The PDK used here is IHP SG13G2 with a modified .lib file: the timing, capacitance and power values were changed, while the .lef, .gds and wire RC files are unchanged. All results below are for the modified .lib, and differ from what the original PDK gives.

## src/rtl/framebuffer_swap_ctrl.sv

```systemverilog
// Double-buffer controller for the display framebuffer pair: owns front/back selection,
// sequences a tear-free swap at end of frame, optionally clears the new back buffer.
module framebuffer_swap_ctrl #(
  parameter int ADDR_W = 15,
  parameter int DATA_W = 12,
  parameter int WIDTH  = 160,
  parameter int HEIGHT = 120
) (
  input  logic              clk_pixel,
  input  logic              rstn_pixel,
  input  logic              frame_end,
  input  logic              swap_req,
  input  logic              clear_en,
  input  logic [DATA_W-1:0] clear_color,
  output logic              busy,
  output logic              swap_ack,
  output logic              front_sel,
  input  logic              wr_en,
  input  logic [ADDR_W-1:0] wr_addr,
  input  logic [DATA_W-1:0] wr_data,
  output logic              wr_ready,
  output logic              fb_wr_en,
  output logic              fb_wr_sel,
  output logic [ADDR_W-1:0] fb_wr_addr,
  output logic [DATA_W-1:0] fb_wr_data
);

  localparam int                PIXELS    = WIDTH * HEIGHT;
  localparam logic [ADDR_W-1:0] LAST_ADDR = ADDR_W'(PIXELS - 1);

  localparam logic [1:0] IDLE    = 2'd0;
  localparam logic [1:0] WAIT_FE = 2'd1;
  localparam logic [1:0] CLEAR   = 2'd2;
  localparam logic [1:0] DONE    = 2'd3;

  logic [1:0]        state;
  logic              clear_en_q;
  logic [DATA_W-1:0] clear_color_q;
  logic [ADDR_W-1:0] clr_cnt;
  logic              wr_acc;
  logic              clr_wr;

  assign busy     = (state != IDLE);
  assign wr_ready = (state == IDLE) || (state == WAIT_FE);
  assign wr_acc   = wr_en && wr_ready;
  assign clr_wr   = (state == CLEAR);

  always_ff @(posedge clk_pixel or negedge rstn_pixel) begin
    if (!rstn_pixel) begin
      state      <= IDLE;
      front_sel  <= 1'b0;
      swap_ack   <= 1'b0;
      clear_en_q <= 1'b0;
      clr_cnt    <= '0;
    end else begin
      swap_ack <= (state == DONE);
      case (state)
        IDLE: begin
          if (swap_req) begin
            clear_en_q <= clear_en;
            state      <= WAIT_FE;
          end
        end
        WAIT_FE: begin
          if (frame_end) begin
            front_sel <= ~front_sel;
            state     <= clear_en_q ? CLEAR : DONE;
          end
        end
        CLEAR: begin
          if (clr_cnt == LAST_ADDR) begin
            clr_cnt <= '0;
            state   <= DONE;
          end else begin
            clr_cnt <= clr_cnt + 1'b1;
          end
        end
        default: state <= IDLE;
      endcase
    end
  end

  always_ff @(posedge clk_pixel) begin
    if ((state == IDLE) && swap_req) clear_color_q <= clear_color;
  end

  // Write stage: renderer and clear engine share one registered path; back = ~front_sel
  // at issue, so a write accepted on the frame_end cycle still lands in the old back buffer.
  always_ff @(posedge clk_pixel or negedge rstn_pixel) begin
    if (!rstn_pixel) begin
      fb_wr_en   <= 1'b0;
      fb_wr_sel  <= 1'b0;
      fb_wr_addr <= '0;
      fb_wr_data <= '0;
    end else begin
      fb_wr_en  <= wr_acc || clr_wr;
      fb_wr_sel <= ~front_sel;
      if (clr_wr) begin
        fb_wr_addr <= clr_cnt;
        fb_wr_data <= clear_color_q;
      end else if (wr_acc) begin
        fb_wr_addr <= wr_addr;
        fb_wr_data <= wr_data;
      end
    end
  end

endmodule

```

## config.mk

```make
export PLATFORM = ihp-sg13g2
export DESIGN_NAME = framebuffer_swap_ctrl
export DESIGN_NICKNAME = d
export VERILOG_FILES = /design/src/rtl/framebuffer_swap_ctrl.sv
export SDC_FILE = /design/constraint.sdc
export NUM_CORES = 1
export LEC_CHECK = 0
export CORE_ASPECT_RATIO = 1.4
export CORE_MARGIN = 20
export CORE_UTILIZATION = 55
export DETAILED_ROUTE_END_ITERATION = 16
export DONT_BUFFER_PORTS = 1
export LIB_FILES = /design/modified/sg13g2_stdcell_typ_1p20V_25C.lib
export MAX_ROUTING_LAYER = Metal4
export PLACE_DENSITY = 0.75
export SLEW_MARGIN = 0
export SYNTH_ARGS = -nofsm -noshare
export SYNTH_HDL_FRONTEND = slang
export SYNTH_SLANG_ARGS = --single-unit
```

## constraint.sdc

```tcl
create_clock -name clk_pixel -period 2.2 [get_ports clk_pixel]
set_clock_uncertainty 0.1 [all_clocks]
set_input_delay 0.44 -clock clk_pixel [delete_from_list [all_inputs] [get_ports clk_pixel]]
set_output_delay 0.44 -clock clk_pixel [all_outputs]
set_load 0.03 [all_outputs]
```

## ihp-sg13g2_excerpts/config.mk

```make
# Excerpt of ihp-sg13g2/config.mk
# A value set with ?= is a default, which the design's own settings replace.
export DONT_USE_CELLS += \
sg13g2_lgcp_1 \
sg13g2_sighold \
sg13g2_slgcp_1 \
sg13g2_dfrbp_2
export MIN_ROUTING_LAYER    ?= Metal2
export MAX_ROUTING_LAYER    ?= Metal5
```

## ihp-sg13g2_excerpts/tech.lef

```lef
# Excerpt of ihp-sg13g2/lef/sg13g2_tech.lef
LAYER Metal1
  TYPE ROUTING ;
  DIRECTION HORIZONTAL ;
  PITCH 0.42 ;
  WIDTH 0.16 ;
END Metal1
LAYER Metal2
  TYPE ROUTING ;
  DIRECTION VERTICAL ;
  PITCH 0.48 ;
  WIDTH 0.20 ;
END Metal2
LAYER Metal3
  TYPE ROUTING ;
  DIRECTION HORIZONTAL ;
  PITCH 0.42 ;
  WIDTH 0.20 ;
END Metal3
LAYER Metal4
  TYPE ROUTING ;
  DIRECTION VERTICAL ;
  PITCH 0.48 ;
  WIDTH 0.20 ;
END Metal4
LAYER Metal5
  TYPE ROUTING ;
  DIRECTION HORIZONTAL ;
  PITCH 0.42 ;
  WIDTH 0.20 ;
END Metal5
# Excerpt of ihp-sg13g2/lef/sg13g2_stdcell.lef
SITE CoreSite
  CLASS CORE ;
  SIZE 0.48 BY 3.78 ;
END CoreSite
```

## ihp-sg13g2_excerpts/setRC.tcl

```tcl
# Excerpt of ihp-sg13g2/setRC.tcl
# kohm/um and pF/um, for estimates until the routed wires are extracted.
set_layer_rc -layer Metal2 -resistance 2.53519E-03 -capacitance 1.69121E-04
set_layer_rc -layer Metal3 -resistance 1.54329E-03 -capacitance 1.82832E-04
set_layer_rc -layer Metal4 -resistance 6.31424E-04 -capacitance 1.66454E-04
set_layer_rc -layer Metal5 -resistance 6.84051E-04 -capacitance 8.57431E-05
set_wire_rc -signal -resistance 2.07259E-03 -capacitance 1.73072E-04
set_wire_rc -clock -resistance 2.48603E-03 -capacitance 1.44812E-04
```

## ihp-sg13g2_excerpts/modified/cells.lib

```liberty
/* modified .lib (not the original values) */
/* An excerpt, not the whole library; the values are the modified ones that the flow read. Cells:
   for some kinds of gate, the type with the most instances after synthesis of run 1. Some cells of
   the worst setup path after synthesis of run 1 are included. Some of that path's arcs have their
   delay table, with only the index points near the path's slews and loads. Of an arc's conditions,
   only those that set its delay on the path are kept. Further tables are examples, with their first
   few index points only. Other cells, attributes and tables are omitted. */
/* /design/modified/sg13g2_stdcell_typ_1p20V_25C.lib (modified) */
library (sg13g2_stdcell_typ_1p20V_25C) {
  delay_model : table_lookup;
  capacitive_load_unit (1,pf);
  leakage_power_unit : "1pW";
  time_unit : "1ns";
  voltage_unit : "1V";
  nom_voltage : 1.2;
  power_lut_template (POWER_7x7ds1) {
    variable_1 : input_transition_time;
    variable_2 : total_output_net_capacitance;
  }
  lu_table_template (TIMING_DELAY_7x7ds1) {
    variable_1 : input_net_transition;
    variable_2 : total_output_net_capacitance;
  }
  power_lut_template (passive_POWER_7x1ds1) {
    variable_1 : input_transition_time;
  }
  cell (sg13g2_a21oi_1) {
    area : 9.072;
    cell_leakage_power : 56.0937;
    pin (Y) {
      direction : "output";
      function : "!((A1*A2)+B1)";
      timing () {
        related_pin : "A1";
        timing_sense : negative_unate;
        timing_type : combinational;
        cell_rise (TIMING_DELAY_7x7ds1) {
          index_1 ("0.0186, 0.0966, 0.174");
          index_2 ("0.001, 0.0234");
          values ( \
            "0.0792782, 0.302008", \
            "0.122775, 0.356864", \
            "0.146585, 0.402984" \
          );
        }
      }
    }
    pin (A1) {
      direction : "input";
      capacitance : 0.00304406;
      rise_capacitance : 0.00301578;
      fall_capacitance : 0.00307234;
    }
    pin (A2) {
      direction : "input";
      capacitance : 0.00307998;
      rise_capacitance : 0.00312678;
      fall_capacitance : 0.00303319;
    }
    pin (B1) {
      direction : "input";
      capacitance : 0.00290707;
      rise_capacitance : 0.00297829;
      fall_capacitance : 0.00283587;
    }
  }
  cell (sg13g2_and2_1) {
    area : 9.072;
    cell_leakage_power : 56.4201;
    pin (X) {
      direction : "output";
      function : "(A*B)";
      timing () {
        related_pin : "A";
        timing_sense : positive_unate;
        timing_type : combinational;
        cell_rise (TIMING_DELAY_7x7ds1) {
          index_1 ("0.0186, 0.0966, 0.174");
          index_2 ("0.001, 0.0234, 0.039");
          values ( \
            "0.0981203, 0.199921, 0.264602", \
            "0.145761, 0.249003, 0.313571", \
            "0.177024, 0.281489, 0.346391" \
          );
        }
      }
    }
    pin (A) {
      direction : "input";
      capacitance : 0.00294937;
      rise_capacitance : 0.00295147;
      fall_capacitance : 0.00294726;
    }
    pin (B) {
      direction : "input";
      capacitance : 0.0029419;
      rise_capacitance : 0.00300382;
      fall_capacitance : 0.00287998;
    }
  }
  cell (sg13g2_buf_1) {
    area : 7.2576;
    cell_leakage_power : 82.7377;
    pin (X) {
      direction : "output";
      function : "A";
      timing () {
        related_pin : "A";
        timing_sense : positive_unate;
        timing_type : combinational;
        cell_rise (TIMING_DELAY_7x7ds1) {
          index_1 ("0.0186, 0.0966");
          index_2 ("0.001, 0.0234, 0.039");
          values ( \
            "0.055168, 0.128, 0.176369", \
            "0.0921015, 0.165643, 0.214091" \
          );
        }
      }
    }
    pin (A) {
      direction : "input";
      capacitance : 0.00235393;
      rise_capacitance : 0.00238444;
      fall_capacitance : 0.00232341;
    }
  }
  cell (sg13g2_dfrbpq_1) {
    area : 48.9888;
    cell_leakage_power : 214.417;
    pin (Q) {
      direction : "output";
      function : "IQ";
      timing () {
        related_pin : "CLK";
        timing_sense : non_unate;
        timing_type : rising_edge;
        cell_rise (TIMING_DELAY_7x7ds1) {
          index_1 ("0.0186, 0.0966, 0.174");
          index_2 ("0.001, 0.0234");
          values ( \
            "0.223526, 0.316825", \
            "0.277253, 0.371374", \
            "0.313959, 0.407907" \
          );
        }
      }
    }
    pin (CLK) {
      direction : "input";
      capacitance : 0.00268659;
      rise_capacitance : 0.00288027;
      fall_capacitance : 0.00246063;
      internal_power () {
        rise_power (passive_POWER_7x1ds1) {
          index_1 ("0.0186, 0.0966");
          values ( \
            "0.0148027, 0.0142851" \
          );
        }
      }
    }
    pin (D) {
      direction : "input";
      capacitance : 0.00137703;
      rise_capacitance : 0.00136724;
      fall_capacitance : 0.00138683;
    }
    pin (RESET_B) {
      direction : "input";
      capacitance : 0.00493406;
      rise_capacitance : 0.00494369;
      fall_capacitance : 0.00492603;
    }
    ff (IQ,IQN) {
      clear : "RESET_B'";
      clocked_on : "CLK";
      next_state : "D";
    }
  }
  cell (sg13g2_inv_1) {
    area : 5.4432;
    cell_leakage_power : 24.5712;
    pin (Y) {
      direction : "output";
      function : "!(A)";
      timing () {
        related_pin : "A";
        timing_sense : negative_unate;
        timing_type : combinational;
        cell_rise (TIMING_DELAY_7x7ds1) {
          index_1 ("0.0186, 0.0966, 0.174");
          index_2 ("0.001, 0.0234");
          values ( \
            "0.0316696, 0.130741", \
            "0.0613434, 0.196164", \
            "0.0761673, 0.247986" \
          );
        }
      }
    }
    pin (A) {
      direction : "input";
      capacitance : 0.00301082;
      rise_capacitance : 0.00306516;
      fall_capacitance : 0.0029565;
    }
  }
  cell (sg13g2_mux2_1) {
    area : 18.144;
    cell_leakage_power : 184.754;
    pin (X) {
      direction : "output";
      function : "(!S*A0)+(S*A1)";
      timing () {
        related_pin : "A0";
        timing_sense : positive_unate;
        timing_type : combinational;
        cell_rise (TIMING_DELAY_7x7ds1) {
          index_1 ("0.0186, 0.0966");
          index_2 ("0.001, 0.0234, 0.039");
          values ( \
            "0.117421, 0.222382, 0.288357", \
            "0.170204, 0.27566, 0.341778" \
          );
        }
      }
      internal_power () {
        related_pin : "S";
        rise_power (POWER_7x7ds1) {
          index_1 ("0.0186, 0.0966, 0.174");
          index_2 ("0.001, 0.0234, 0.039");
          values ( \
            "0.0124352, 0.0129566, 0.0129943", \
            "0.01231, 0.012805, 0.012885", \
            "0.0122673, 0.0126653, 0.0127497" \
          );
        }
      }
    }
    pin (A0) {
      direction : "input";
      capacitance : 0.00239127;
      rise_capacitance : 0.00242779;
      fall_capacitance : 0.00235475;
    }
    pin (A1) {
      direction : "input";
      capacitance : 0.00248076;
      rise_capacitance : 0.00251713;
      fall_capacitance : 0.0024444;
    }
    pin (S) {
      direction : "input";
      capacitance : 0.00434327;
      rise_capacitance : 0.00438307;
      fall_capacitance : 0.00430347;
    }
  }
  cell (sg13g2_nand2_1) {
    area : 7.2576;
    cell_leakage_power : 44.6851;
    pin (Y) {
      direction : "output";
      function : "!(A*B)";
    }
    pin (A) {
      direction : "input";
      capacitance : 0.00277049;
      rise_capacitance : 0.00281053;
      fall_capacitance : 0.00273045;
    }
    pin (B) {
      direction : "input";
      capacitance : 0.002859;
      rise_capacitance : 0.00297219;
      fall_capacitance : 0.00274579;
    }
  }
  cell (sg13g2_nand3_1) {
    area : 9.072;
    pin (Y) {
      direction : "output";
      function : "!(A*B*C)";
      timing () {
        related_pin : "B";
        timing_sense : negative_unate;
        timing_type : combinational;
        cell_fall (TIMING_DELAY_7x7ds1) {
          index_1 ("0.174, 0.3294, 0.6408, 1.263");
          index_2 ("0.001, 0.0234, 0.039");
          values ( \
            "0.170693, 0.450661, 0.618992", \
            "0.211589, 0.546093, 0.727493", \
            "0.268258, 0.70037, 0.910851", \
            "0.350159, 0.930613, 1.19551" \
          );
        }
      }
    }
    pin (A) {
      direction : "input";
      capacitance : 0.00276458;
      rise_capacitance : 0.00279911;
      fall_capacitance : 0.00273005;
    }
    pin (B) {
      direction : "input";
      capacitance : 0.00288911;
      rise_capacitance : 0.00299031;
      fall_capacitance : 0.00278791;
    }
    pin (C) {
      direction : "input";
      capacitance : 0.00286;
      rise_capacitance : 0.00297624;
      fall_capacitance : 0.00274377;
    }
  }
  cell (sg13g2_nand4_1) {
    area : 10.8864;
    pin (Y) {
      direction : "output";
      function : "!(A*B*C*D)";
      timing () {
        related_pin : "B";
        timing_sense : negative_unate;
        timing_type : combinational;
        cell_fall (TIMING_DELAY_7x7ds1) {
          index_1 ("0.0966, 0.174");
          index_2 ("0.001, 0.0234, 0.039");
          values ( \
            "0.171875, 0.497768, 0.715361", \
            "0.204499, 0.551523, 0.770716" \
          );
        }
      }
    }
    pin (A) {
      direction : "input";
      capacitance : 0.00275619;
      rise_capacitance : 0.00278637;
      fall_capacitance : 0.002726;
    }
    pin (B) {
      direction : "input";
      capacitance : 0.00288993;
      rise_capacitance : 0.0029827;
      fall_capacitance : 0.00279714;
    }
    pin (C) {
      direction : "input";
      capacitance : 0.00290791;
      rise_capacitance : 0.00301288;
      fall_capacitance : 0.00280293;
    }
    pin (D) {
      direction : "input";
      capacitance : 0.00287937;
      rise_capacitance : 0.00299642;
      fall_capacitance : 0.00276232;
    }
  }
  cell (sg13g2_nor3_1) {
    area : 9.072;
    cell_leakage_power : 69.4114;
    pin (Y) {
      direction : "output";
      function : "!(A+B+C)";
    }
    pin (A) {
      direction : "input";
      capacitance : 0.0027701;
      rise_capacitance : 0.00273252;
      fall_capacitance : 0.00280767;
    }
    pin (B) {
      direction : "input";
      capacitance : 0.00278048;
      rise_capacitance : 0.00277164;
      fall_capacitance : 0.00278933;
    }
    pin (C) {
      direction : "input";
      capacitance : 0.00266686;
      rise_capacitance : 0.00273809;
      fall_capacitance : 0.00259563;
    }
  }
  cell (sg13g2_nor4_2) {
    area : 21.7728;
    pin (Y) {
      direction : "output";
      function : "!(A+B+C+D)";
      timing () {
        related_pin : "C";
        timing_sense : negative_unate;
        timing_type : combinational;
        cell_rise (TIMING_DELAY_7x7ds1) {
          index_1 ("0.0966, 0.174, 0.3294");
          index_2 ("0.001, 0.0468, 0.078");
          values ( \
            "0.175051, 0.596796, 0.877996", \
            "0.199242, 0.633714, 0.915277", \
            "0.233939, 0.708519, 0.992726" \
          );
        }
      }
    }
    pin (A) {
      direction : "input";
      capacitance : 0.00529817;
      rise_capacitance : 0.00523696;
      fall_capacitance : 0.00535937;
    }
    pin (B) {
      direction : "input";
      capacitance : 0.00525979;
      rise_capacitance : 0.00524383;
      fall_capacitance : 0.00527574;
    }
    pin (C) {
      direction : "input";
      capacitance : 0.0052183;
      rise_capacitance : 0.00524414;
      fall_capacitance : 0.00519245;
    }
    pin (D) {
      direction : "input";
      capacitance : 0.00509125;
      rise_capacitance : 0.00526119;
      fall_capacitance : 0.00492132;
    }
  }
  cell (sg13g2_o21ai_1) {
    area : 9.072;
    cell_leakage_power : 49.3896;
    pin (Y) {
      direction : "output";
      function : "!((A1+A2)*B1)";
      timing () {
        related_pin : "A1";
        timing_sense : negative_unate;
        timing_type : combinational;
        cell_rise (TIMING_DELAY_7x7ds1) {
          index_1 ("0.0186, 0.0966, 0.174");
          index_2 ("0.001, 0.0234");
          values ( \
            "0.0775361, 0.259407", \
            "0.110604, 0.296997", \
            "0.132105, 0.329167" \
          );
        }
      }
      internal_power () {
        related_pin : "B1";
        rise_power (POWER_7x7ds1) {
          index_1 ("0.0186, 0.0966, 0.174");
          index_2 ("0.001, 0.0234");
          values ( \
            "0.00139817, 0.00182217", \
            "0.00127155, 0.00162731", \
            "0.00139397, 0.00150788" \
          );
        }
      }
    }
    pin (A1) {
      direction : "input";
      capacitance : 0.00380985;
      rise_capacitance : 0.00391452;
      fall_capacitance : 0.00370518;
    }
    pin (A2) {
      direction : "input";
      capacitance : 0.00377488;
      rise_capacitance : 0.00398612;
      fall_capacitance : 0.00356364;
    }
    pin (B1) {
      direction : "input";
      capacitance : 0.00362688;
      rise_capacitance : 0.00372857;
      fall_capacitance : 0.00352519;
    }
  }
  cell (sg13g2_or2_1) {
    area : 9.072;
    cell_leakage_power : 41.3622;
    pin (X) {
      direction : "output";
      function : "(A+B)";
      timing () {
        related_pin : "A";
        timing_sense : positive_unate;
        timing_type : combinational;
        cell_rise (TIMING_DELAY_7x7ds1) {
          index_1 ("0.0186, 0.0966, 0.174");
          index_2 ("0.001, 0.0234");
          values ( \
            "0.0862411, 0.187182", \
            "0.143102, 0.244843", \
            "0.17977, 0.282842" \
          );
        }
      }
    }
    pin (A) {
      direction : "input";
      capacitance : 0.00199969;
      rise_capacitance : 0.00199203;
      fall_capacitance : 0.00200733;
    }
    pin (B) {
      direction : "input";
      capacitance : 0.00186067;
      rise_capacitance : 0.00190266;
      fall_capacitance : 0.00181867;
    }
  }
  cell (sg13g2_tiehi) {
    area : 7.2576;
    cell_leakage_power : 31.9364;
    pin (L_HI) {
      direction : "output";
      function : "1";
    }
  }
  cell (sg13g2_xnor2_1) {
    area : 14.5152;
    cell_leakage_power : 72.0638;
    pin (Y) {
      direction : "output";
      function : "!(A^B)";
      timing () {
        related_pin : "B";
        timing_sense : positive_unate;
        timing_type : combinational;
        when : "A";
        cell_fall (TIMING_DELAY_7x7ds1) {
          index_1 ("0.174, 0.3294");
          index_2 ("0.001, 0.0234");
          values ( \
            "0.150945, 0.265677", \
            "0.187012, 0.304937" \
          );
        }
      }
    }
    pin (A) {
      direction : "input";
      capacitance : 0.00545314;
      rise_capacitance : 0.00548533;
      fall_capacitance : 0.00542094;
    }
    pin (B) {
      direction : "input";
      capacitance : 0.00493566;
      rise_capacitance : 0.00495632;
      fall_capacitance : 0.004915;
    }
  }
}
```

# results with the modified .lib
**Word-level counts from Yosys, hierarchy flattened**

Cells that the tools add are included.

- Bits in registers: 61
- Latch bits: 0
- Memory bits (writable): 0
- Bits in read-only memories: 0
- Bits of input ports: 45
- Output and inout port bits: 33
- Memories kept: 0

- Add/sub/neg operators: 1
- Multipliers: 0
- Div/mod/pow operators: 0
- $lt $le $gt $ge: 0
- Eq/ne operators: 7
- Shift-type cells: 0
- Muxes and demuxes: 10
- Bitwise logic cells: 1
- Reductions and logical operators: 10

Operators by type and width:

| operator | count |
|---|---|
| $mux W15 | 3 |
| $mux W12 | 2 |
| $add A15 B1 Y15 const B | 1 |
| $eq A15 B15 Y1 const B | 1 |
| $mux W2 | 3 |
| $pmux W2 S3 | 1 |
| $eq A2 B2 Y1 const B | 2 |
| $ne A2 B2 Y1 const B | 2 |
| $reduce_and A2 Y1 | 2 |
| $reduce_bool A2 Y1 | 2 |
| $reduce_and A3 Y1 | 1 |
| $eq A2 B1 Y1 const B | 1 |
| $logic_and A1 B1 Y1 | 2 |
| $logic_not A2 Y1 | 1 |
| $logic_or A1 B1 Y1 | 2 |
| $ne A2 B1 Y1 const B | 1 |
| $mux W1 | 1 |
| $not A1 Y1 | 1 |

**Longest topological paths before layout**

Gate-level depths: netlist of run 1.

- Word-level depth: 5
- Depth in mapped cells: 6
- Depth with buffers taken out: 4

**Worst setup path after synthesis of run 1**

OpenSTA, ideal clock, no wires.

- Path type: register to register
- From: register clr_cnt[1]
- To: register clr_cnt[13]
- Library setup time: 0.184 ns
- Arrival time: 1.577 ns
- Data required time: 1.916 ns
- Path slack: 0.339 ns
- Cell stages (with the launch flop): 5
- Path buffers: 0
- Cell sequence: dfrbpq_1 -> nand4_1 -> nor4_2 -> nand3_1 -> xnor2_1

- Longest elaborated chain between the ends: 2

Ends and longest elaborated chain:

| item | line | RTL |
|---|---|---|
| start: declaration | 39 | `logic [ADDR_W-1:0] clr_cnt;` |
| start signal: assignment | 75 | `clr_cnt <= clr_cnt + 1'b1;` |
| $add A15 B1 Y15 or $eq A15 B15 Y1 (tied branches) | 75, 71 |  |
| $mux W15 * | 71 | `if (clr_cnt == LAST_ADDR) begin` |

Every way passes the cells marked *; elsewhere a longest branch is shown, timed or not.
A chain may end at the register's enable or synchronous reset.

**Final worst setup path of run 1**

- From: register state[1]
- To: register clr_cnt[11]

- Longest elaborated chain between the ends: 1

Ends and longest elaborated chain:

| item | line | RTL |
|---|---|---|
| start: declaration | 36 | `logic [1:0] state;` |
| start signal: assignment | 67 | `state <= clear_en_q ? CLEAR : DONE;` |
| $eq A2 B2 Y1 | 57 | `case (state)` |

No other way between the ends.

**The excerpt's cells in the synthesized netlist of run 1**

Instances and area:

| library cell | count | total area (µm²) |
|---|---|---|
| dfrbpq_1 | 61 | 2,988.3 |
| nand2_1 | 36 | 261.3 |
| o21ai_1 | 31 | 281.2 |
| and2_1 | 26 | 235.9 |
| a21oi_1 | 24 | 217.7 |
| mux2_1 | 17 | 308.4 |
| buf_1 | 14 | 101.6 |
| xnor2_1 | 10 | 145.2 |
| nand3_1 | 7 | 63.5 |
| inv_1 | 6 | 32.7 |
| nor3_1 | 3 | 27.2 |
| nand4_1 | 2 | 21.8 |
| or2_1 | 2 | 18.1 |
| nor4_2 | 1 | 21.8 |
| tiehi | 1 | 7.3 |
| types not in the excerpt (10) | 20 | 228.6 |
| all cells | 261 | 4,960.6 |

**Worst setup path after synthesis of run 1, arc by arc**

OpenSTA, ideal clock, no wires.

- Path type: register to register
- Launch clock arrival: 0.0000 ns

Arcs:

| library cell | arc | edge in and out | input slew (ns) | fanout | load capacitance (pF) | cell delay (ns) |
|---|---|---|---|---|---|---|
| dfrbpq_1 | CLK -> Q | rise -> rise | 0.0000 | 5 | 0.0172 | 0.2783 |
| nand4_1 | B -> Y | rise -> fall | 0.1137 | 4 | 0.0131 | 0.3581 |
| nor4_2 | C -> Y | fall -> rise | 0.3270 | 8 | 0.0250 | 0.4823 |
| nand3_1 | B -> Y | rise -> fall | 0.4435 | 1 | 0.0049 | 0.2971 |
| xnor2_1 | B -> Y | fall -> fall | 0.2106 | 1 | 0.0014 | 0.1614 |

- Arrival time: 1.5771 ns
- Data required time: 1.9157 ns
- Path slack: 0.3386 ns

# results with the modified .lib
==> results.md, run 1 <==
- The run finished, with violations left.
- The checks that failed: fanout limit.
- In the post-synthesis netlist, the biggest area contributors are dfrbpq_1 60%, mux2_1 6.2%, o21ai_1 5.7%, nand2_1 5.3%, and2_1 4.8%.
- In this run the worst path has a maximum fanout of 7.
- In this design, the stage delay of the slowest critical-path cell is 0.55 ns.
- The maximum count of clock buffers along a single path is 2.
- The prevailing post-synth register cell is dfrbpq_1.
- The highest attainable clock frequency is 0.483 GHz.
- The number of tap cells added at floorplan is 0.
- The class of the most critical setup path is register to register.
- The largest area contributor in the netlist is dfrbpq_1.
- The fraction of final layout cells sized beyond drive strength 1 is 7.21%.
- The post-detailed-placement half-perimeter wirelength is 6670 um.
- For flop-to-flop paths, the worst setup slack is 0.13 ns.
- In this run switching power makes up 20.8% of total power.
- The internal power contribution is 3990 uW.
- The simple-gate share of the synthesized area is 16.2%.
- The pre-antenna-repair detailed-routing pass consisted of 4 iterations.
- The number of antenna violations at the first check in global routing came to 0.
- The cell that appears most often on the critical path is a21o_1.
- The initialized floorplan defines 29 standard-cell rows.
- The classification of the worst-slack hold path is input port to async pin.
- For this design the total switching power over the nets is 1050 uW.
- The startpoint of the lowest-slack register-to-register path is state[1].
- The part of the total power dissipated in combinational logic is 13.0%.
- The fraction of synthesized area in multiplexers is 6.62%.
- For this run, design rule violations remaining after detail routing come to 0.
- The number of vias in the routed layout is between 1500 and 2000.
- The share of synthesized area occupied by flip-flops and latches is roughly 60%.
- In this run the power density over the cells is 908 mW/mm^2.
- The worst endpoint data arrival time is 2.16 ns.
- The CTS tree is built.
- The worst slew margin relative to its limit is 78.1%.
- The number of distinct standard cells referenced by the synthesized netlist is 25.
- The max-fanout violation count was 1.
- The maximum number of pins on one net before global-route repair is 50.
- The total power is 5040 uW.
- Setup repair after global routing left no endpoint under its margin.
- The area growth from synthesis to layout is 12.0%.
- Routability-driven placement finished with a final weighted congestion of 0.647.
- The first global-routing pass estimated roughly 13000 um of wire.
- The initial detailed-routing violation count is 114.
- The number of buffers added on ports is 0.
- The category of the worst setup path capture point is a register.
- Clock-pin slew was measured on the worst setup and hold paths at ~0.04 ns.
- STA puts the critical path data required time at 2.30 ns.
- Global routing finished with a remaining overflow of 0.
- The final count of pins violating max slew came to 0.
- Summed over all cells, the static leakage comes to ~0.13 uW.
- The final count of hold timing violations is 0.
- Across the VDD grid, the largest voltage drop is 0.0120 V.
- STA classifies the critical path startpoint as a register.
- From bottom edge to top edge, the die measures 152 um.
- The die extent in x is about 120 um.
- The number of buffers inserted during clock tree synthesis is 17.
- The mean cell area of the mapped netlist is 19.0 um^2.
- Across every metal layer, demand over resource in global routing totals 9.71%.
- The wire length after detailed routing is just under 9000 um.
- Hold repair after CTS inserted 0 buffers.
- The residual antenna-violating net count after detailed routing is 0.
- The floorplan step defined a die boundary enclosing 0.0183 mm^2.
- The core area is 0.00873 mm^2.
- Adding up every negative setup slack in the final design gives 0 ns.
- The setup slack after layout is 0.131 ns.
- The routed wirelength normalized by instance count is 28.5 um.
- The clock root buffer is buf_4.
- In this run the number of H-tree levels came out at 4.
- Summing every instance area after synthesis gives approximately 0.0050 mm^2.
- The count of mapped cells out of synthesis is between 200 and 300.
- Pin placement for this block handled between 70 and 80 I/O pins.
- Setup violations remaining at the end of the flow were counted as 0.
- The slowest cell on the critical path is nor4_1.
- By area, the combinational part of the netlist is dominated by simple AND/OR/NAND/NOR gates.
- The period utilization is 94.0%.
- The worst setup slack after placement is 0.191 ns.
- Subtracting the final worst setup slack from the clock period gives 2.07 ns.
- The xor and xnor area share after synthesis is 3.51%.
- The critical path goes through nand2b_1, nor4_1, a21o_1, a21o_1.
- The number of gates resized after CTS was 0.
- Counting cells, the worst reg-to-reg path comes to 4.
- The number of global-route vias before repair is between 1500 and 2000.
- The transition time at the pin with the least slew margin is 0.548 ns.
- The number of antenna diodes in the final layout is 0.
- The starting utilization of the core area is 56.8%.
- Clock latency on the worst-skew pair, taken at its later pin, is 0.38 ns.
- The register bit count reported by yosys is 61.
- For this run, the number of Yosys warnings is 1.
- The number of maximum-capacitance violations is 0.
- The clock power share is approximately 22%.
- The synthesized-area fraction occupied by ao, oa, aoi and oai cells is around a tenth.
- After the last flow step, the layout net total stands at about 350.
- The destination of the worst register-to-register timing path is clr_cnt[11].
- The number of setup buffers added after CTS is 0.
- After detailed routing, the number of vias per cell comes to 6.21.
- The tree built by TritonCTS fans out to slightly above 60 sinks.
- The share of total power in sequential cells is between 60% and 70%.
- The top-area cell type share of the netlist area is 60.2%.
critical path: cells and delay by family, from the launching register on:
family	cells	cell delay, ns
flops	1	0.34
simple gates	2	0.90
compound gates	2	0.54
power by group through the flow:
stage                     registers (uW)  clock network, uW  logic, uW
after floorplan                     3220                  0        516
after global placement              3290                  0        642
after detailed placement            3310                  0        658
after CTS                           3290               1130        661
after global routing                3310               1190        728
final                               3270               1110        657
how the worst max path moves through the flow:
stage / start / to / slack, ns / cells past startpoint
global placement: state[0] / clr_cnt[13] / 0.29 / 4
CTS: state[1] / clr_cnt[14] / 0.17 / 4
detailed placement: state[1] / clr_cnt[13] / 0.19 / 4
finish: state[1] / clr_cnt[11] / 0.13 / 4
floorplan: clr_cnt[1] / clr_cnt[13] / 0.34 / 4
global route: state[1] / clr_cnt[11] / 0.005 / 4
metal layers:
metal / up-vias / wire [um] / track usage, %
Metal5: - / 0 / -
Metal4: 0 / 148 / 0
Metal3: 37 / 3520 / 9.90
Metal2: 836 / 5030 / 19.2
Metal1: 1020 / - / -
logic make-up (layout without fill, tap and decap cells):
logic type                after synthesis  count (layout)
AOI/OAI and AO/OA                      57              57
xor gates and xnor gates               12              12
buffers and inverters                  20              53
DFF                                    61              61
muxes                                  18              18
other                                   1              12
and+or+nand+nor                        92              92
registers in the layout, summed over array words and instances (netlist names):
| name | flops |
|---|---|
| clear_color_q | 12 |
| clear_en_q | 1 |
| clr_cnt | 15 |
| fb_wr_addr | 15 |
| fb_wr_data | 12 |
| fb_wr_en | 1 |
| fb_wr_sel | 1 |
| front_sel | 1 |
| state | 2 |
| swap_ack | 1 |
per-stage QoR:
step,cells,hold WS [ns],instance area [um^2],utilization [%]
after detailed placement,285,0.313,5130,58.8
after floorplan,272,0.283,5040,-
after global routing,305,0.0874,5550,63.6
after CTS,305,0.106,5550,63.6
final,305,0.105,5550,63.6
after global placement,285,0.306,5130,58.8
cells in the mapped netlist, drive strengths merged (2+ instances only):
master  number
nand2       36
xor2         2
o21ai       31
nand3b       3
a21o         2
nand3        7
nor4         3
inv          6
nor3         3
dfrbpq      61
nor2         3
mux2        18
buf         14
or2          2
a21oi       24
nand4        2
xnor2       10
nand2b       4
and2        26
area by class of cell:
cell class / count / area (um^2)
repair buffers: 27 / 196
fillers: 430 / 3180
inverters: 6 / 32.7
flip-flops and latches: 61 / 2990
multi-input cells: 179 / 1830
tie cells: 12 / 87.1
clock buffers: 20 / 419
placed cells by master, fill, tap and decap left out:
cell type	Yosys	final
dfrbpq_1	61	61
nand2_1	36	36
o21ai_1	31	31
buf_1	14	27
and2_1	26	26
a21oi_1	24	24
mux2_1	17	17
buf_8	0	16
tiehi	1	12
xnor2_1	10	10
nand3_1	7	7
inv_1	6	6
nand2b_1	4	4
nor2_1	3	3
nand3b_1	3	3
nor3_1	3	3
buf_2	0	3
or2_1	2	2
nor4_1	2	2
nand4_1	2	2
a21o_1	2	2
xor2_1	2	2
nor2b_1	1	1
nor4_2	1	1
and4_1	1	1
and3_1	1	1
mux2_2	1	1
buf_4	0	1
(Power assumes the default switching activity.)
==> run 2, diff against run 1 <==
CORE_ASPECT_RATIO = 1.75   (was 1.4)
# results with the modified .lib
==> results.md, run 2 (same netlist as run 1, synthesis figures left out) <==
- The number of buffers inserted during clock tree synthesis is 17 (unchanged).
- The category of the worst setup path capture point is a register (unchanged).
- The die extent in x is 112 um (was 120 um).
- Status: finished, violations left (unchanged).
- The kind of cell adding the most delay to the critical path is simple AND/OR/NAND/NOR gates (unchanged).
- The setup slack after layout was 0.224 ns (was 0.131 ns).
- The clock power share was 22.1% (about the same).
- The classification of the worst-slack hold path is input port to async pin (unchanged).
- The number of antenna violations at the first check in global routing is 0 (unchanged).
- The class of the most critical setup path is register to register (unchanged).
- The clock latency of the later-clocked register in the worst-skew pair is 0.38 ns (about the same).
- The maximum level of the CTS H-tree is 4 (unchanged).
- Setup repair after global routing missed its margin: no (unchanged).
- Largest registers: clr_cnt (15), fb_wr_addr (15) (unchanged).
- The internal power contribution is 4000 uW (was 3990 uW).
- The worst setup slack after placement is 0.191 ns (about the same).
- The clock period minus worst slack was 1.98 ns (was 2.07 ns).
- The clock sink count is 61 (unchanged).
- The static power due to leakage is 0.124 uW (was 0.125 uW).
- The routed length on Metal3 was 3390 um (was 3520 um).
- The share of total power in sequential cells was 64.8% (was 64.9%).
- The summed negative setup slack over all endpoints is 0 ns (unchanged).
- The CTS tree was built (unchanged).
- The floorplan row count is 32 (was 29).
- The number of detailed-route iterations in the first pass is 4 (unchanged).
- The final count of hold timing violations was 0 (unchanged).
- The period utilization is 89.8% (was 94.0%).
- The post-detailed-route via-to-cell ratio is 5.99 (was 6.21).
- The post-detailed-placement half-perimeter wirelength was 6730 um (was 6670 um).
- The number of maximum-capacitance violations is 0 (unchanged).
- The slowest cell on the critical path is nor4_1 (unchanged).
- The worst setup path startpoint is state[1] (unchanged).
- The vertical extent of the die came to 166 um (was 152 um).
- The final count of pins violating max slew was 0 (unchanged).
- The area growth from synthesis to layout is 12.5% (was 12.0%).
- The number of vias in the routed layout came to 1834 (was 1893).
- Violated checks: fanout limit (unchanged).
- The number of antenna cells inserted came to 0 (unchanged).
- The filler cell count in the final layout is 414 (was 430).
- The max-fanout violation count is 1 (unchanged).
- The most common cell after layout, fill and taps aside is dfrbpq_1 (unchanged).
- The post-cts gate resize count is 0 (unchanged).
- The fraction of power spent switching nets was 20.7% (was 20.8%).
- The transition time at the pin with the least slew margin is 0.621 ns (was 0.548 ns).
- The number of top-level pins was 78 (unchanged).
- The delay of the slowest critical-path stage is 0.44 ns (was 0.55 ns).
- Cell breakdown of the critical path: nand2b_1, buf_1, nor4_1, a21o_1, a21o_1 (was nand2b_1, nor4_1, a21o_1, a21o_1).
- The global placement routability congestion came to 0.656 (was 0.647).
- The library cell appearing most often on the critical path is a21o_1 (unchanged).
- The core area is 0.00865 mm^2 (was 0.00873 mm^2).
- The number of tap cells added at floorplan is 0 (unchanged).
- The overall fraction of global-route tracks in use was 9.64% (was 9.71%).
- The initial detailed-routing violation count is 126 (was 114).
- The maximum resistive drop on vdd is 0.0179 V (was 0.0120 V).
- The starting utilization of the core area is 57.3% (was 56.8%).
- The power density over the cells is 903 mW/mm^2 (was 908 mW/mm^2).
- The net switching power of the design is 1040 uW (was 1050 uW).
- The cts-stage hold buffer count is 0 (unchanged).
- The number of global-route vias before repair came to 1853 (was 1884).
- Highest-count cells in the layout ignoring fill and taps: 61 x dfrbpq_1, 36 x nand2_1, 31 x o21ai_1 (unchanged).
- The number of remaining DRC errors is 0 (unchanged).
- The wire length after detailed routing came to 8750 um (was 8700 um).
- The startpoint type of the worst setup path is a register (unchanged).
- The global-route congestion overflow total is 0 (unchanged).
- The clock root buffer was buf_4 (unchanged).
- The routed wirelength normalized by instance count is 28.6 um (was 28.5 um).
- The fraction of final layout cells sized beyond drive strength 1 came to 8.17% (was 7.21%).
- The critical path required time is 2.30 ns (about the same).
- The highest attainable clock frequency is 0.506 GHz (was 0.483 GHz).
- The worst endpoint data arrival time was 2.08 ns (was 2.16 ns).
- The worst slew margin relative to its limit is 75.2% (was 78.1%).
- The global-route wire length before repair is 13200 um (was 13300 um).
- The maximum count of clock buffers along a single path is 2 (unchanged).
- The residual antenna-violating net count after detailed routing was 0 (unchanged).
- The number of setup buffers added after CTS is 0 (unchanged).
- The part of the total power dissipated in combinational logic is 13.1% (was 13.0%).
- The startpoint of the lowest-slack register-to-register path is state[1] (unchanged).
- The number of nets at the end of the flow is 350 (was 349).
- The length of routed Metal4 wiring is 76 um (was 148 um).
- The number of buffers added on ports is 0 (unchanged).
- The maximum fanout count along the critical path is 7 (unchanged).
- The total buffers and inverters traversed by the critical path came to 1 (was 0).
- The maximum number of pins on one net before global-route repair is 50 (unchanged).
- The count of endpoints failing setup in the final report is 0 (unchanged).
- The Metal2 layer wirelength in the final routing came to 5290 um (was 5030 um).
- The full die area is 0.0185 mm^2 (was 0.0183 mm^2).
- The register clock-pin slew on the reported worst setup and hold paths is 0.04 ns (about the same).
## run 2: through the flow
| stage | util (%) | hold slack (ns) | area, um^2 | total power [uW] | instances |
|---|---|---|---|---|---|
| 2_1_floorplan | - | 0.283 | 5040 | 3730 | 272 |
| 3_3_place_gp | 59.3 | 0.297 | 5130 | 3940 | 282 |
| 3_5_place_dp | 59.3 | 0.313 | 5130 | 3970 | 282 |
| 4_1_cts | 64.2 | 0.107 | 5550 | 5080 | 302 |
| 5_1_grt | 64.5 | 0.0839 | 5580 | 5230 | 306 |
| 6_report | 64.5 | 0.105 | 5580 | 5040 | 306 |
## run 2: area by class of cell
| cell class | count | area, um^2 | area share, % |
|---|---|---|---|
| Tie cell | 12 | 87.1 | 1.56 |
| Inverter | 6 | 32.7 | 0.585 |
| Multi-Input combinational cell | 179 | 1830 | 32.8 |
| Clock buffer | 20 | 419 | 7.51 |
| Sequential cell | 61 | 2990 | 53.5 |
| Timing Repair Buffer | 28 | 223 | 4.00 |
## run 2: final timing paths
check / cells after the start / end / slack (ns)
max reg2reg: 5 / clr_cnt[11] / 0.22
min: 0 / fb_wr_addr[14] / 0.11
min reg2reg: 2 / fb_wr_data[4] / 0.32
max in group asynchronous: 0 / fb_wr_data[10] / 1.85
min in group clk_pixel: 1 / clear_color_q[5] / 0.16
max: 5 / clr_cnt[11] / 0.22
## run 2: layer usage
metal,part of all wire (%),track usage [%],vias up
Metal1,-,-,1011
Metal2,60,19.5,800
Metal3,39,9.43,23
Metal4,0.87,0.0255,0
Metal5,0,-,-
## run 2: power groups by stage
stage               Combinational, uW  Clock (uW)  Sequential [uW]
finish                            658        1120             3270
detailed placement                665           0             3310
global placement                  646           0             3300
global route                      736        1180             3310
floorplan                         516           0             3220
CTS                               665        1130             3290
